Note: the PDK is modified. The flow below ran on IHP SG13G2 with a modified .lib file, in which the cells' delays, pin capacitances and power were randomly rescaled. The results are therefore not those of the original IHP SG13G2. The other PDK files (.lef, .gds, wire RC) are unchanged.

===== src/rtl/fp8_mul_arbiter.sv =====
// ---------------------------------------------------------------------------
// fp8_mul_arbiter
//
// Purpose:
//   Round-robin arbiter that shares one registered FP8 multiplier among
//   NUM_REQ requesters (MAC lanes). The multiplier has one cycle of registered
//   latency and returns a 12-bit {sign, exp[3:0], mant[6:0]} product. One
//   operation is in flight at a time. Results go back on a single tagged
//   response channel that can be backpressured.
//
// Handshakes (valid/ready):
//   A transfer happens on a rising clk edge where valid and ready are both
//   high. The source holds its payload stable while valid is high and ready
//   is low. ready may depend combinationally on valid. valid may drop before
//   a transfer; an ungranted request that drops leaves no trace.
//
// Ports:
//   clk        in   1          clock
//   rst        in   1          asynchronous, active-high reset
//   req_valid  in   NUM_REQ    per-requester operand valid
//   req_a      in   8*NUM_REQ  operand A of requester i at [8i+7:8i]
//   req_b      in   8*NUM_REQ  operand B of requester i at [8i+7:8i]
//   req_ready  out  NUM_REQ    one-hot grant (or all zero)
//   mul_a      out  8          registered operand A to the multiplier
//   mul_b      out  8          registered operand B to the multiplier
//   mul_out    in   12         registered multiplier result
//   rsp_valid  out  1          response valid
//   rsp_id     out  IDW        index of the requester owning the response
//   rsp_data   out  12         product, passed straight through from mul_out
//   rsp_ready  in   1          response consumer ready
//   busy       out  1          high while in ISSUE or RESP
//   ops_done   out  16         completed-response counter (wraps)
// ---------------------------------------------------------------------------
module fp8_mul_arbiter #(
    parameter int NUM_REQ = 4,
    parameter int IDW     = $clog2(NUM_REQ)
) (
    input  logic                 clk,
    input  logic                 rst,
    input  logic [NUM_REQ-1:0]   req_valid,
    input  logic [8*NUM_REQ-1:0] req_a,
    input  logic [8*NUM_REQ-1:0] req_b,
    output logic [NUM_REQ-1:0]   req_ready,
    output logic [7:0]           mul_a,
    output logic [7:0]           mul_b,
    input  logic [11:0]          mul_out,
    output logic                 rsp_valid,
    output logic [IDW-1:0]       rsp_id,
    output logic [11:0]          rsp_data,
    input  logic                 rsp_ready,
    output logic                 busy,
    output logic [15:0]          ops_done
);

    typedef enum logic [1:0] {
        ST_IDLE  = 2'd0,
        ST_ISSUE = 2'd1,
        ST_RESP  = 2'd2
    } state_t;

    state_t         state_q;
    logic [IDW-1:0] ptr_q;
    logic [IDW-1:0] tag_q;
    logic [7:0]     mul_a_q;
    logic [7:0]     mul_b_q;
    logic           rsp_valid_q;
    logic           busy_q;
    logic [15:0]    ops_cnt;

    logic               accept_en;
    logic               grant_any;
    logic               grant;
    logic [IDW-1:0]     grant_idx;
    logic [NUM_REQ-1:0] grant_oh;
    logic [IDW-1:0]     cand;
    logic [7:0]         sel_a;
    logic [7:0]         sel_b;

    // A new operation can be taken when idle, or in the same cycle the
    // current response is consumed, so back-to-back ops have no extra bubble.
    always_comb begin
        accept_en = (state_q == ST_IDLE) || ((state_q == ST_RESP) && rsp_ready);
    end

    // Round-robin search: start one past the last granted index and take the
    // first asserted valid. The found flag keeps the earliest hit.
    always_comb begin
        grant_any = 1'b0;
        grant_idx = '0;
        grant_oh  = '0;
        cand      = '0;
        for (int k = 1; k <= NUM_REQ; k++) begin
            cand = IDW'((int'(ptr_q) + k) % NUM_REQ);
            if (!grant_any && req_valid[cand]) begin
                grant_any      = 1'b1;
                grant_idx      = cand;
                grant_oh[cand] = 1'b1;
            end
        end
    end

    always_comb begin
        grant     = accept_en && grant_any;
        req_ready = grant ? grant_oh : '0;
    end

    // Operand mux for the granted requester.
    always_comb begin
        sel_a = '0;
        sel_b = '0;
        for (int i = 0; i < NUM_REQ; i++) begin
            if (grant_idx == IDW'(i)) begin
                sel_a = req_a[8*i +: 8];
                sel_b = req_b[8*i +: 8];
            end
        end
    end

    always_ff @(posedge clk or posedge rst) begin
        if (rst) begin
            state_q     <= ST_IDLE;
            ptr_q       <= IDW'(NUM_REQ - 1);
            tag_q       <= '0;
            mul_a_q     <= '0;
            mul_b_q     <= '0;
            rsp_valid_q <= 1'b0;
            busy_q      <= 1'b0;
            ops_cnt     <= '0;
        end else begin
            // Operands are captured only at grant and then held, which keeps
            // mul_out stable for the whole RESP phase.
            if (grant) begin
                ptr_q   <= grant_idx;
                tag_q   <= grant_idx;
                mul_a_q <= sel_a;
                mul_b_q <= sel_b;
            end

            case (state_q)
                ST_IDLE: begin
                    if (grant) begin
                        state_q <= ST_ISSUE;
                        busy_q  <= 1'b1;
                    end
                end
                ST_ISSUE: begin
                    // Multiplier registers the held operands on this edge.
                    state_q     <= ST_RESP;
                    rsp_valid_q <= 1'b1;
                end
                ST_RESP: begin
                    if (rsp_ready) begin
                        ops_cnt     <= ops_cnt + 16'd1;
                        rsp_valid_q <= 1'b0;
                        busy_q      <= grant;
                        state_q     <= grant ? ST_ISSUE : ST_IDLE;
                    end
                end
                default: begin
                    state_q     <= ST_IDLE;
                    rsp_valid_q <= 1'b0;
                    busy_q      <= 1'b0;
                end
            endcase
        end
    end

    assign mul_a     = mul_a_q;
    assign mul_b     = mul_b_q;
    assign rsp_valid = rsp_valid_q;
    assign rsp_id    = tag_q;
    assign rsp_data  = mul_out;
    assign busy      = busy_q;
    assign ops_done  = ops_cnt;

endmodule

===== config.mk =====
export PLATFORM = ihp-sg13g2
export DESIGN_NAME = fp8_mul_arbiter
export DESIGN_NICKNAME = d
export VERILOG_FILES = /design/src/rtl/fp8_mul_arbiter.sv
export SDC_FILE = /design/constraint.sdc
export NUM_CORES = 1
export LEC_CHECK = 0
export BUFFER_PORTS_ARGS = -buffer_cell sg13g2_buf_2
export CAP_MARGIN = 30
export CELL_PAD_IN_SITES_DETAIL_PLACEMENT = 2
export CELL_PAD_IN_SITES_GLOBAL_PLACEMENT = 2
export CORE_ASPECT_RATIO = 1.1
export CORE_MARGIN = 24
export CORE_UTILIZATION = 28
export CTS_BUF_LIST = sg13g2_buf_8
export DETAILED_ROUTE_END_ITERATION = 7
export GPL_TIMING_DRIVEN = 0
export LIB_FILES = /design/modified/sg13g2_stdcell_typ_1p20V_25C.lib
export PLACE_DENSITY = 0.86
export SETUP_SLACK_MARGIN = 0.3
export SKIP_CTS_REPAIR_TIMING = 1
export SLEW_MARGIN = 40
export SYNTH_ARGS = -nofsm -noshare
export SYNTH_HDL_FRONTEND = slang
export SYNTH_SLANG_ARGS = --single-unit

===== constraint.sdc =====
create_clock -name clk -period 1.91 [get_ports clk]
set_clock_uncertainty 0.2 [all_clocks]
set_input_delay 0 -clock clk [delete_from_list [all_inputs] [get_ports clk]]
set_output_delay 0 -clock clk [all_outputs]
set_load 0.05 [all_outputs]

===== ihp-sg13g2_excerpts/config.mk =====
# Excerpt of ihp-sg13g2/config.mk
# The design's config.mk overrides what is set with ?=.
export DONT_USE_CELLS += \
sg13g2_lgcp_1 \
sg13g2_sighold \
sg13g2_slgcp_1 \
sg13g2_dfrbp_2
export CORE_MARGIN ?= 17.5
export PLACE_DENSITY ?= 0.65
export MIN_ROUTING_LAYER    ?= Metal2
export MAX_ROUTING_LAYER    ?= Metal5

===== ihp-sg13g2_excerpts/tech.lef =====
# Excerpt of ihp-sg13g2/lef/sg13g2_tech.lef
LAYER Metal2
  TYPE ROUTING ;
  DIRECTION VERTICAL ;
  PITCH 0.48 ;
  WIDTH 0.20 ;
END Metal2
LAYER Metal3
  TYPE ROUTING ;
  DIRECTION HORIZONTAL ;
  PITCH 0.42 ;
  WIDTH 0.20 ;
END Metal3
LAYER Metal4
  TYPE ROUTING ;
  DIRECTION VERTICAL ;
  PITCH 0.48 ;
  WIDTH 0.20 ;
END Metal4
LAYER Metal5
  TYPE ROUTING ;
  DIRECTION HORIZONTAL ;
  PITCH 0.42 ;
  WIDTH 0.20 ;
END Metal5
# Excerpt of ihp-sg13g2/lef/sg13g2_stdcell.lef
SITE CoreSite
  CLASS CORE ;
  SIZE 0.48 BY 3.78 ;
END CoreSite

===== ihp-sg13g2_excerpts/setRC.tcl =====
# Excerpt of ihp-sg13g2/setRC.tcl
# Resistance in kohm and capacitance in pF, per um of wire. Final timing uses extracted values instead.
set_layer_rc -layer Metal2 -resistance 2.53519E-03 -capacitance 1.69121E-04
set_layer_rc -layer Metal3 -resistance 1.54329E-03 -capacitance 1.82832E-04
set_layer_rc -layer Metal4 -resistance 6.31424E-04 -capacitance 1.66454E-04
set_layer_rc -layer Metal5 -resistance 6.84051E-04 -capacitance 8.57431E-05
set_wire_rc -signal -resistance 2.07259E-03 -capacitance 1.73072E-04
set_wire_rc -clock -resistance 2.48603E-03 -capacitance 1.44812E-04

===== ihp-sg13g2_excerpts/modified/cells.lib =====
/* modified .lib: these are not the original PDK's values */
/* Excerpt of the modified library that the flow read. It holds, for a selection of cell families,
   the type with the most total area after synthesis of run 1. Some cells of the worst setup path
   after layout of run 1 are included. Delay tables are given for some arcs of that path, cut to the
   rows and columns near its slews and loads. Where several tables fit an arc's edges, the slowest
   sets its delay; tables that set no delay on this path are left out. Further tables are examples,
   with their first few index points only. Other cells, attributes and tables are omitted. */
/* /design/modified/sg13g2_stdcell_typ_1p20V_25C.lib (modified) */
library (sg13g2_stdcell_typ_1p20V_25C) {
  delay_model : table_lookup;
  capacitive_load_unit (1,pf);
  leakage_power_unit : "1pW";
  time_unit : "1ns";
  voltage_unit : "1V";
  nom_voltage : 1.2;
  power_lut_template (POWER_7x7ds1) {
    variable_1 : input_transition_time;
    variable_2 : total_output_net_capacitance;
  }
  lu_table_template (TIMING_DELAY_7x7ds1) {
    variable_1 : input_net_transition;
    variable_2 : total_output_net_capacitance;
  }
  power_lut_template (passive_POWER_7x1ds1) {
    variable_1 : input_transition_time;
  }
  cell (sg13g2_a221oi_1) {
    area : 14.5152;
    cell_leakage_power : 105.764;
    pin (Y) {
      direction : "output";
      function : "!((A1*A2)+(B1*B2)+C1)";
      timing () {
        related_pin : "A2";
        timing_sense : negative_unate;
        timing_type : combinational;
        when : "(A1 * B1 * !B2 * !C1)";
        cell_rise (TIMING_DELAY_7x7ds1) {
          index_1 ("0.0186, 0.0966");
          index_2 ("0.001, 0.0234");
          values ( \
            "0.160138, 0.429677", \
            "0.200999, 0.472234" \
          );
        }
      }
    }
    pin (A1) {
      direction : "input";
      capacitance : 0.00281822;
      rise_capacitance : 0.00279419;
      fall_capacitance : 0.00284226;
    }
    pin (A2) {
      direction : "input";
      capacitance : 0.00285235;
      rise_capacitance : 0.00289822;
      fall_capacitance : 0.00280648;
    }
    pin (B1) {
      direction : "input";
      capacitance : 0.0027783;
      rise_capacitance : 0.0027704;
      fall_capacitance : 0.00278621;
    }
    pin (B2) {
      direction : "input";
      capacitance : 0.00286956;
      rise_capacitance : 0.00293099;
      fall_capacitance : 0.00280814;
    }
    pin (C1) {
      direction : "input";
      capacitance : 0.0027131;
      rise_capacitance : 0.0027867;
      fall_capacitance : 0.00263951;
    }
  }
  cell (sg13g2_and2_1) {
    area : 9.072;
    cell_leakage_power : 67.4289;
    pin (X) {
      direction : "output";
      function : "(A*B)";
      timing () {
        related_pin : "A";
        timing_sense : positive_unate;
        timing_type : combinational;
        cell_rise (TIMING_DELAY_7x7ds1) {
          index_1 ("0.0186, 0.0966");
          index_2 ("0.001, 0.0234, 0.039");
          values ( \
            "0.100772, 0.205325, 0.271753", \
            "0.149701, 0.255732, 0.322045" \
          );
        }
      }
    }
    pin (A) {
      direction : "input";
      capacitance : 0.00279682;
      rise_capacitance : 0.00279881;
      fall_capacitance : 0.00279481;
    }
    pin (B) {
      direction : "input";
      capacitance : 0.00278973;
      rise_capacitance : 0.00284845;
      fall_capacitance : 0.00273101;
    }
  }
  cell (sg13g2_buf_1) {
    area : 7.2576;
    cell_leakage_power : 59.5712;
    pin (X) {
      direction : "output";
      function : "A";
    }
    pin (A) {
      direction : "input";
      capacitance : 0.00228602;
      rise_capacitance : 0.00231566;
      fall_capacitance : 0.00225639;
    }
  }
  cell (sg13g2_buf_2) {
    area : 9.072;
    pin (X) {
      direction : "output";
      function : "A";
      timing () {
        related_pin : "A";
        timing_sense : positive_unate;
        timing_type : combinational;
        cell_rise (TIMING_DELAY_7x7ds1) {
          index_1 ("0.0186, 0.0966, 0.174");
          index_2 ("0.001, 0.0468");
          values ( \
            "0.045976, 0.103486", \
            "0.0766769, 0.135073", \
            "0.0965411, 0.156152" \
          );
        }
      }
    }
    pin (A) {
      direction : "input";
      capacitance : 0.00264545;
      rise_capacitance : 0.00268963;
      fall_capacitance : 0.00260128;
    }
  }
  cell (sg13g2_dfrbpq_1) {
    area : 48.9888;
    cell_leakage_power : 336.941;
    pin (Q) {
      direction : "output";
      function : "IQ";
    }
    pin (CLK) {
      direction : "input";
      capacitance : 0.00282507;
      rise_capacitance : 0.00302874;
      fall_capacitance : 0.00258746;
      internal_power () {
        rise_power (passive_POWER_7x1ds1) {
          index_1 ("0.0186, 0.0966");
          values ( \
            "0.00905838, 0.00874161" \
          );
        }
      }
    }
    pin (D) {
      direction : "input";
      capacitance : 0.00144801;
      rise_capacitance : 0.00143772;
      fall_capacitance : 0.00145831;
    }
    pin (RESET_B) {
      direction : "input";
      capacitance : 0.00518839;
      rise_capacitance : 0.00519852;
      fall_capacitance : 0.00517995;
    }
    ff (IQ,IQN) {
      clear : "RESET_B'";
      clocked_on : "CLK";
      next_state : "D";
    }
  }
  cell (sg13g2_dfrbpq_2) {
    area : 50.8032;
    pin (Q) {
      direction : "output";
      function : "IQ";
      timing () {
        related_pin : "CLK";
        timing_sense : non_unate;
        timing_type : rising_edge;
        cell_rise (TIMING_DELAY_7x7ds1) {
          index_1 ("0.0186, 0.0966");
          index_2 ("0.001, 0.0468");
          values ( \
            "0.187576, 0.267954", \
            "0.229631, 0.309999" \
          );
        }
      }
    }
    pin (CLK) {
      direction : "input";
      capacitance : 0.00283464;
      rise_capacitance : 0.00303865;
      fall_capacitance : 0.00259662;
    }
    pin (D) {
      direction : "input";
      capacitance : 0.00145175;
      rise_capacitance : 0.0014416;
      fall_capacitance : 0.0014619;
    }
    pin (RESET_B) {
      direction : "input";
      capacitance : 0.00523333;
      rise_capacitance : 0.0052439;
      fall_capacitance : 0.00522453;
    }
    ff (IQ,IQN) {
      clear : "RESET_B'";
      clocked_on : "CLK";
      next_state : "D";
    }
  }
  cell (sg13g2_inv_1) {
    area : 5.4432;
    cell_leakage_power : 42.2121;
    pin (Y) {
      direction : "output";
      function : "!(A)";
      timing () {
        related_pin : "A";
        timing_sense : negative_unate;
        timing_type : combinational;
        cell_rise (TIMING_DELAY_7x7ds1) {
          index_1 ("0.0186, 0.0966");
          index_2 ("0.001, 0.0234");
          values ( \
            "0.0211816, 0.0874438", \
            "0.0410284, 0.1312" \
          );
        }
      }
      internal_power () {
        related_pin : "A";
        rise_power (POWER_7x7ds1) {
          index_1 ("0.0186, 0.0966, 0.174");
          index_2 ("0.001, 0.0234, 0.039");
          values ( \
            "0.0013058, 0.00167918, 0.00167404", \
            "0.00130541, 0.00147133, 0.00153726", \
            "0.0014632, 0.00142343, 0.00146326" \
          );
        }
      }
    }
    pin (A) {
      direction : "input";
      capacitance : 0.00392841;
      rise_capacitance : 0.0039993;
      fall_capacitance : 0.00385752;
    }
  }
  cell (sg13g2_mux2_1) {
    area : 18.144;
    cell_leakage_power : 147.803;
    pin (X) {
      direction : "output";
      function : "(!S*A0)+(S*A1)";
      timing () {
        related_pin : "S";
        timing_sense : negative_unate;
        timing_type : combinational;
        when : "(A0 * !A1)";
        cell_fall (TIMING_DELAY_7x7ds1) {
          index_1 ("0.0186, 0.0966");
          index_2 ("0.001, 0.0234, 0.039");
          values ( \
            "0.110886, 0.163747, 0.192649", \
            "0.137594, 0.190398, 0.219397" \
          );
        }
      }
      internal_power () {
        related_pin : "S";
        rise_power (POWER_7x7ds1) {
          index_1 ("0.0186, 0.0966, 0.174");
          index_2 ("0.001, 0.0234");
          values ( \
            "0.0084414, 0.00879535", \
            "0.00835645, 0.00869246", \
            "0.00832743, 0.0085976" \
          );
        }
      }
    }
    pin (A0) {
      direction : "input";
      capacitance : 0.00325324;
      rise_capacitance : 0.00330292;
      fall_capacitance : 0.00320355;
    }
    pin (A1) {
      direction : "input";
      capacitance : 0.00337499;
      rise_capacitance : 0.00342447;
      fall_capacitance : 0.00332551;
    }
    pin (S) {
      direction : "input";
      capacitance : 0.00590886;
      rise_capacitance : 0.00596301;
      fall_capacitance : 0.00585472;
    }
  }
  cell (sg13g2_nand2_1) {
    area : 7.2576;
    cell_leakage_power : 43.0602;
    pin (Y) {
      direction : "output";
      function : "!(A*B)";
    }
    pin (A) {
      direction : "input";
      capacitance : 0.00401144;
      rise_capacitance : 0.00406942;
      fall_capacitance : 0.00395347;
    }
    pin (B) {
      direction : "input";
      capacitance : 0.00413959;
      rise_capacitance : 0.00430348;
      fall_capacitance : 0.00397568;
    }
  }
  cell (sg13g2_nand2_2) {
    area : 10.8864;
    pin (Y) {
      direction : "output";
      function : "!(A*B)";
      timing () {
        related_pin : "A";
        timing_sense : negative_unate;
        timing_type : combinational;
        cell_fall (TIMING_DELAY_7x7ds1) {
          index_1 ("0.0186, 0.0966, 0.174");
          index_2 ("0.001, 0.0468");
          values ( \
            "0.0349763, 0.161894", \
            "0.0613169, 0.214055", \
            "0.0761788, 0.259362" \
          );
        }
      }
    }
    pin (A) {
      direction : "input";
      capacitance : 0.00777235;
      rise_capacitance : 0.00790107;
      fall_capacitance : 0.00764365;
    }
    pin (B) {
      direction : "input";
      capacitance : 0.00794125;
      rise_capacitance : 0.00827371;
      fall_capacitance : 0.00760879;
    }
  }
  cell (sg13g2_nor2_1) {
    area : 7.2576;
    cell_leakage_power : 66.3388;
    pin (Y) {
      direction : "output";
      function : "!(A+B)";
      timing () {
        related_pin : "A";
        timing_sense : negative_unate;
        timing_type : combinational;
        cell_rise (TIMING_DELAY_7x7ds1) {
          index_1 ("0.0186, 0.0966, 0.174");
          index_2 ("0.001, 0.0234, 0.039");
          values ( \
            "0.0352362, 0.14525, 0.220665", \
            "0.0551129, 0.171394, 0.247062", \
            "0.0659131, 0.194205, 0.270838" \
          );
        }
      }
    }
    pin (A) {
      direction : "input";
      capacitance : 0.00343597;
      rise_capacitance : 0.00340376;
      fall_capacitance : 0.00346817;
    }
    pin (B) {
      direction : "input";
      capacitance : 0.00329854;
      rise_capacitance : 0.00338183;
      fall_capacitance : 0.00321523;
    }
  }
  cell (sg13g2_o21ai_1) {
    area : 9.072;
    cell_leakage_power : 92.4472;
    pin (Y) {
      direction : "output";
      function : "!((A1+A2)*B1)";
      timing () {
        related_pin : "A1";
        timing_sense : negative_unate;
        timing_type : combinational;
        cell_rise (TIMING_DELAY_7x7ds1) {
          index_1 ("0.0186, 0.0966, 0.174");
          index_2 ("0.001, 0.0234, 0.039");
          values ( \
            "0.0929097, 0.310842, 0.460068", \
            "0.132534, 0.355884, 0.505504", \
            "0.158299, 0.394433, 0.544601" \
          );
        }
      }
    }
    pin (A1) {
      direction : "input";
      capacitance : 0.00424815;
      rise_capacitance : 0.00436487;
      fall_capacitance : 0.00413144;
    }
    pin (A2) {
      direction : "input";
      capacitance : 0.00420916;
      rise_capacitance : 0.0044447;
      fall_capacitance : 0.00397361;
    }
    pin (B1) {
      direction : "input";
      capacitance : 0.00404413;
      rise_capacitance : 0.00415752;
      fall_capacitance : 0.00393075;
    }
  }
  cell (sg13g2_xnor2_1) {
    area : 14.5152;
    cell_leakage_power : 114.913;
    pin (Y) {
      direction : "output";
      function : "!(A^B)";
      timing () {
        related_pin : "A";
        timing_sense : non_unate;
        timing_type : combinational;
        cell_rise (TIMING_DELAY_7x7ds1) {
          index_1 ("0.0186, 0.0966");
          index_2 ("0.001, 0.0234");
          values ( \
            "0.0429729, 0.147268", \
            "0.0647309, 0.172681" \
          );
        }
      }
    }
    pin (A) {
      direction : "input";
      capacitance : 0.00579044;
      rise_capacitance : 0.00582463;
      fall_capacitance : 0.00575626;
    }
    pin (B) {
      direction : "input";
      capacitance : 0.00524096;
      rise_capacitance : 0.0052629;
      fall_capacitance : 0.00521902;
    }
  }
}

# results with the modified .lib
The excerpt's cells in the synthesized netlist of run 1

Cells by type:

| cell type        | count | total area (um2) |
|---|---|---|
| dfrbpq_1         | 40    | 1,959.6 |
| mux2_1           | 32    | 580.6 |
| inv_1            | 73    | 397.4 |
| a221oi_1         | 17    | 246.8 |
| nor2_1           | 30    | 217.7 |
| xnor2_1          | 11    | 159.7 |
| buf_1            | 18    | 130.6 |
| nand2_1          | 11    | 79.8 |
| and2_1           | 4     | 36.3 |
| o21ai_1          | 4     | 36.3 |
| buf_2            | 2     | 18.1 |
| other types (13) | 37    | 406.4 |
| all cells        | 279   | 4,269.2 |

Cell delays on the worst setup path of the routed design of run 1

Extracted parasitics: loads include the wires, and delays are computed at the effective capacitance, not at the whole load.

Path type: register to register
Launch clock arrival: 0.1373 ns

Arc by arc:

| cell type | pins     | edge in and out | input wire delay (ns) | slew at the input (ns) | load (pF) | cell delay (ns) |
|---|---|---|---|---|---|---|
| dfrbpq_2  | CLK to Q | rise to rise    | 0.0000                | 0.0244                 | 0.0290    | 0.2397 |
| nand2_2   | A to Y   | rise to fall    | 0.0005                | 0.0784                 | 0.0041    | 0.0650 |
| a21o_1    | A1 to X  | fall to fall    | 0.0000                | 0.0449                 | 0.0051    | 0.1536 |
| a221oi_1  | B2 to Y  | fall to rise    | 0.0001                | 0.0441                 | 0.0044    | 0.1982 |
| buf_2     | A to X   | rise to rise    | 0.0000                | 0.1658                 | 0.0162    | 0.1140 |
| buf_8     | A to X   | rise to rise    | 0.0002                | 0.0394                 | 0.0578    | 0.0719 |
| buf_1     | A to X   | rise to rise    | 0.0002                | 0.0338                 | 0.0183    | 0.0877 |
| buf_16    | A to X   | rise to rise    | 0.0001                | 0.0674                 | 0.0384    | 0.0712 |
| mux2_1    | S to X   | rise to fall    | 0.0010                | 0.0208                 | 0.0064    | 0.1245 |
| a221oi_1  | A2 to Y  | fall to rise    | 0.0001                | 0.0348                 | 0.0047    | 0.2133 |

Data arrival time: 1.4786 ns
Data required time: 1.6661 ns
Path slack: 0.1875 ns

# results with the modified .lib
==> summary.md, run 1 <==
| Metric | Value |
|---|---|
| Status | finished, violations left |
| Failing checks | hold timing |
| Worst Path Arrival | 1480 ps |
| Placed instance area | 0.00551 mm² |
| Pins over their fanout limit | 0 |
| HPWL after detailed placement | 11,900 µm |
| Worst-Skew Late Latency | 140 ps |
| RR Startpoint | ptr_q[1] |
| H-tree depth | 3 |
| Mapped Area | ~0.0043 mm² |
| Antenna diodes | 0 |
| F_max | 0.581 GHz |
| Vias in the first global route | 2,538 |
| Commonest non-fill, non-tap cells in the layout | 128 x buf_2, 79 x inv_1, 76 x dlygate4sd3_1 |
| # DRC | 0 |
| Vias after detailed routing | 2,871 |
| Syn_nets | 362 |
| CTS buffer count | 9 |
| DR WL/cell | approximately 35 µm |
| Worst Path Max Fanout | 5 |
| Maximum VDD drop | between 7000 and 8000 µV |
| Slew @ Worst Pin | between 200 and 250 ps |
| Largest net degree at the start of global routing | 9 |
| TritonCTS clock tree | done |
| Hold path start | req_a[3] |
| Initial drt markers | between 100 and 150 |
| Initial Util | 0.291 |
| Die Area | 0.0294 mm² |
| Post-route cell area | 0.00761 mm² |
| RSZ-0062 raised after global routing | yes |
| Maxcap violations | 0 |
| CTS max path bufs | 2 |
| CP delay by family, top | compound AO/OA/AOI/OAI gates |
| Die X-Extent | 166 µm |
| Die H | 178 µm |
| Layout Nets | 622 |
| Cells after synthesis | 279 |
| Critical Path Start | ptr_q[1] |
| Post-DR vias/cell | about 5.3 |
| Power per standard cell area | just under 600 mW/mm² |
| Share of layout cells above drive strength 1 | 0.305 |
| Pleak | 298 nW |
| #FFs+latches synth | 40 |
| Worst Hold Class | in -> reg |
| Final WL | 18,800 µm |
| Sequential fraction of the synthesis area | 0.459 |
| Post-Syn Area per Cell | around 15 µm² |
| Slew margin rel. | 0.909 |
| Final Max Slew Viols | 0 |
| GRT Resource Usage Total | 0.0636 |
| Synth cell types | 24 |
| DR pass1 iterations | 4 |
| TAP cells | 0 |
| Part of the cycle the worst path needs | 0.902 |
| CP Cell Sequence | nand2_2 -> a21o_1 -> a221oi_1 -> buf_2 -> buf_8 -> buf_1 -> buf_16 -> mux2_1 -> a221oi_1 |
| Area growth from synthesis to layout | 78.3% |
| Final setup fails | 0 |
| Final antenna-violating net count | 0 |
| WHS | -54.4 ps |
| Core ar. | 0.0147 mm² |
| CP Capture Type | flop |
| Most frequent CP cell | a221oi_1 |
| TNS Setup | 0 ps |
| Initial antenna violation count | 0 |
| IO Port Bufs | 122 |
| Tmin final | between 1500 and 2000 ps |
| GRT overflow | 0 |
| GPL Wtd Cong | 0.564 |
| Commonest non-fill, non-tap cell in the layout | buf_2 |
| Ports | 135 |
| Cell Rows | 33 |
| Class of the most critical setup path | reg -> reg |
| CTS Root Cell | buf_8 |
| CP peak stage delay | ~240 ps |
| First-pass GRT wire length | 20,200 µm |
| Crit path buf inv count | 4 |
| Startpoint types | flop |
| Worst EP required | 1670 ps |
| Final core utilization | 0.519 |
| Fin. Hold Viols | 1 |
| Clock tree sinks | 40 |
| Critical Path Slowest Stage Cell | dfrbpq_2 |
| Synth warn | 1 |
| Clk pin slew, worst setup/hold paths | 20 ps |
-- flip-flops by register name, indices dropped and copies added, names as in the netlist --
register / count
mul_b: 8
mul_a: 8
rsp_valid: 1
ptr_q: 2
busy: 1
rsp_id: 2
state_q: 2
ops_done: 16
-- report_power, final --
part | total [mW] | internal (mW) | switching (mW)
combinational | 2.40 | 1.19 | 1.22
sequential | 1.41 | 1.26 | 0.153
clock | 0.721 | 0.468 | 0.253
-- synth_stat cells --
cell type	number	area [µm²]
o21ai_1	4	36.3
a221oi_1	17	247
inv_1	73	397
xor2_1	5	72.6
nand4_1	2	21.8
mux2_2	1	20.0
nand2_1	11	79.8
nor3_1	3	27.2
xnor2_1	11	160
nor2b_1	4	36.3
a22oi_1	1	10.8
a21o_1	2	25.4
nand2b_1	3	27.2
nor2_1	30	218
buf_1	18	131
nor4_2	1	21.8
nor4_1	2	21.8
and2_1	4	36.3
nand3_1	6	54.4
dfrbpq_1	40	1960
a21oi_1	6	54.4
mux2_1	32	581
nand3b_1	1	12.7
buf_2	2	18.1
-- worst register-to-register path, delay by kind of cell, from the launching register on --
kind / cells / stage delay [ps]
compound gates: 3 / 560
buf+inv: 4 / 340
flops: 1 / 240
mux: 1 / 130
simple gates: 1 / 70
-- layer usage --
metal   global-route usage  routed length, µm  vias up
Metal1                   -                  -     1437
Metal2               0.162              11200     1386
Metal3               0.100               7310       48
Metal4                   0                324        0
Metal5                   0                  0        -
-- stage by stage --
step / power [mW] / std cells / setup slack [ps]
after global routing: 4.76 / 544 / 67.6
after floorplan: 2.46 / 279 / 301
after global placement: 2.99 / 401 / 64.1
final: 4.54 / 544 / 187
after CTS: 3.85 / 433 / -321
after detailed placement: 3.11 / 417 / -311
-- logic make-up after synthesis --
| logic type | synth area share |
|---|---|
| muxes | 0.141 |
| and+or+nand+nor | 0.130 |
| xor gates and xnor gates | 0.0544 |
| buffers and inverters | 0.128 |
| AOI/OAI and AO/OA | 0.0875 |
| DFF | 0.459 |
-- cell type report --
| type | instances | area (µm²) |
|---|---|---|
| Buffer | 20 | 227 |
| Clock buffer | 9 | 212 |
| Clock inverter | 7 | 38.1 |
| Fill cell | 935 | 7060 |
| Inverter | 73 | 399 |
| Multi-Input combinational cell | 146 | 1790 |
| Sequential cell | 40 | 1970 |
| Timing Repair Buffer | 249 | 2980 |
-- worst paths after layout --
check / endpoint / slack, ps / cells after the start
setup / recovery: mul_a[5] / 190 / 9
hold / removal: mul_a[3] / -50 / 4
setup reg to reg: mul_a[5] / 190 / 9
hold reg to reg: ops_done[15] / 100 / 1
max in group asynchronous: ops_done[11] / 1070 / 5
min in group asynchronous: rsp_valid / 130 / 4
(Power assumes the default switching activity.)
==> run 2: changes to the inputs <==
--- a/config.mk
+++ b/config.mk
@@ -10,13 +10,13 @@
 export CELL_PAD_IN_SITES_DETAIL_PLACEMENT = 2
 export CELL_PAD_IN_SITES_GLOBAL_PLACEMENT = 2
 export CORE_ASPECT_RATIO = 1.1
-export CORE_MARGIN = 24
 export CORE_UTILIZATION = 28
 export CTS_BUF_LIST = sg13g2_buf_8
 export DETAILED_ROUTE_END_ITERATION = 7
 export GPL_TIMING_DRIVEN = 0
 export LIB_FILES = /design/modified/sg13g2_stdcell_typ_1p20V_25C.lib
 export PLACE_DENSITY = 0.86
+export REMOVE_ABC_BUFFERS = 1
 export SETUP_SLACK_MARGIN = 0.3
 export SKIP_CTS_REPAIR_TIMING = 1
 export SLEW_MARGIN = 40
# results with the modified .lib
==> run 2 against run 1 <==
The run now ends clean; clock power is 4.7% lower; utilization is 1.6 points lower; die area is 15% lower; final area is 3.5% lower; via count shrank 0.56%; worst hold slack better by 150 ps.
==> summary.md, run 2 (synthesis results as in run 1) <==
| Metric | Value |
|---|---|
| Die H | 165 µm (was 178 µm) |
| Core ar. | 0.0146 mm² (was 0.0147 mm²) |
| Fin. Hold Viols | 0 (was 1) |
| Vias after detailed routing | 2,855 (was 2,871) |
| Worst Hold Class | in -> reg (unchanged) |
| Worst Path Arrival | 1700 ps (was 1480 ps) |
| Final core utilization | 0.503 (was 0.519) |
| GR Util Metal4 | 0 (unchanged) |
| Vias in the first global route | 2,496 (was 2,538) |
| GRT Resource Usage Total | 0.0664 (was 0.0636) |
| HPWL after detailed placement | 9730 µm (was 11,900 µm) |
| Die Area | 0.0251 mm² (was 0.0294 mm²) |
| CTS Root Cell | buf_8 (unchanged) |
| Final setup fails | 0 (unchanged) |
| Power per standard cell area | 602 mW/mm² (was 596 mW/mm²) |
| TNS Setup | 0 ps (unchanged) |
| Antenna diodes | 0 (unchanged) |
| Startpoint types | flop (unchanged) |
| Worst reg-to-reg setup slack | 200 ps (was 190 ps) |
| Most Crowded Layer GR | Metal2 (unchanged) |
| Largest net degree at the start of global routing | 9 (unchanged) |
| Status | finished, final reports clean (was finished, violations left) |
| IO Port Bufs | 110 (was 122) |
| DR pass1 iterations | 4 (unchanged) |
| Cell Rows | 33 (unchanged) |
| Worst-Skew Late Latency | 140 ps (about the same) |
| GR Layer Usage Metal3 | 0.107 (was 0.100) |
| Part of the cycle the worst path needs | 0.995 (was 0.902) |
| Final Non-Filler Cells | 517 (was 544) |
| # DRC | 0 (unchanged) |
| Commonest non-fill, non-tap cell in the layout | buf_2 (unchanged) |
| Slew @ Worst Pin | 244 ps (was 228 ps) |
| Register area | 0.00196 mm² (was 0.00197 mm²) |
| TritonCTS clock tree | done (unchanged) |
| Pleak | 306 nW (was 298 nW) |
| CTS max path bufs | 2 (unchanged) |
| Initial drt markers | 169 (was 133) |
| Initial antenna violation count | 0 (unchanged) |
| Grt Metal2 use | 0.167 (was 0.162) |
| Slew margin rel. | 0.903 (was 0.909) |
| GPL Wtd Cong | 0.576 (was 0.564) |
| Share of layout cells above drive strength 1 | 0.290 (was 0.305) |
| Maxcap violations | 0 (unchanged) |
| Clock tree sinks | 40 (unchanged) |
| Final WL | 18,600 µm (was 18,800 µm) |
| First-pass GRT wire length | 18,200 µm (was 20,200 µm) |
| Area growth from synthesis to layout | 72.0% (was 78.3%) |
| Post-DR vias/cell | 5.52 (was 5.28) |
| Ports | 135 (unchanged) |
| CP Capture Type | output pin (was flop) |
| TAP cells | 0 (unchanged) |
| H-tree depth | 3 (unchanged) |
| Largest register FFs | 16 (unchanged) |
| Maximum VDD drop | 13,900 µV (was 7270 µV) |
| Commonest non-fill, non-tap cells in the layout | 116 x buf_2, 77 x dlygate4sd3_1, 72 x inv_1 (was 128 x buf_2, 79 x inv_1, 76 x dlygate4sd3_1) |
| Tot Pwr | 4.42 mW (was 4.54 mW) |
| Class of the most critical setup path | reg -> out (was reg -> reg) |
| Worst Path Max Fanout | 6 (was 5) |
| WHS | 93.9 ps (was -54.4 ps) |
| Pins over their fanout limit | 0 (unchanged) |
| Footprint of the multi-input gates | 0.00180 mm² (was 0.00179 mm²) |
| F_max | 0.526 GHz (was 0.581 GHz) |
| Final antenna-violating net count | 0 (unchanged) |
| Clk pin slew, worst setup/hold paths | 20 ps (about the same) |
| RSZ-0062 raised after global routing | yes (unchanged) |
| Initial Util | 0.292 (was 0.291) |
| Fillers | 915 (was 935) |
| Layout Nets | 602 (was 622) |
| GRT overflow | 0 (unchanged) |
| Final Max Slew Viols | 0 (unchanged) |
| Tmin final | 1900 ps (was 1720 ps) |
| DR WL/cell | 35.9 µm (was 34.6 µm) |
| CTS buffer count | 9 (unchanged) |
| Cell count after placement | 390 (was 417) |
| Worst EP required | 1710 ps (was 1670 ps) |
| Die X-Extent | 153 µm (was 166 µm) |
-- run 2: worst paths after layout --
kind | start | to | cells past startpoint
max | ptr_q[1] | req_ready[1] | 15
min | req_valid[0] | busy | 5
max reg2reg | ptr_q[1] | mul_a[7] | 9
min reg2reg | ops_done[10] | ops_done[10] | 1
max in group asynchronous | rst | rsp_id[1] | 5
min in group asynchronous | rst | ops_done[9] | 4
-- run 2: per-stage QoR --
stage	setup WS, ps	area, µm²
final	9.97	7340
after global placement	-3210	5120
after detailed placement	-181	5270
after global routing	-108	7340
after floorplan	-2260	4120
after CTS	-192	5480
-- run 2: final cells by class --
class | instances | area share
repair buffers | 249 | 0.404
flip-flops and latches | 40 | 0.267
inverters | 73 | 0.0543
clock buffers | 9 | 0.0289
multi-input cells | 146 | 0.245
-- run 2: critical path, stage by stage (launching register included) --
cell and delay (ps):
dfrbpq_2 240, nand2b_2 180, a21oi_2 150, and2_1 210, buf_1 80, buf_1 70
buf_1 60, buf_1 70, buf_1 60, buf_1 70, buf_1 70, buf_1 60
buf_1 60, buf_2 70, nor3_2 40, buf_8 70
-- run 2: layer usage --
| metal | vias up | wire, µm |
|---|---|---|
| Metal5 | - | 36 |
| Metal1 | 1385 | - |
| Metal4 | 4 | 774 |
| Metal2 | 1400 | 10500 |
| Metal3 | 66 | 7210 |
-- run 2: power breakdown --
part | internal, mW | switching (mW) | total (mW)
sequential | 1.26 | 0.166 | 1.43
clock | 0.458 | 0.229 | 0.687
combinational | 1.10 | 1.21 | 2.31
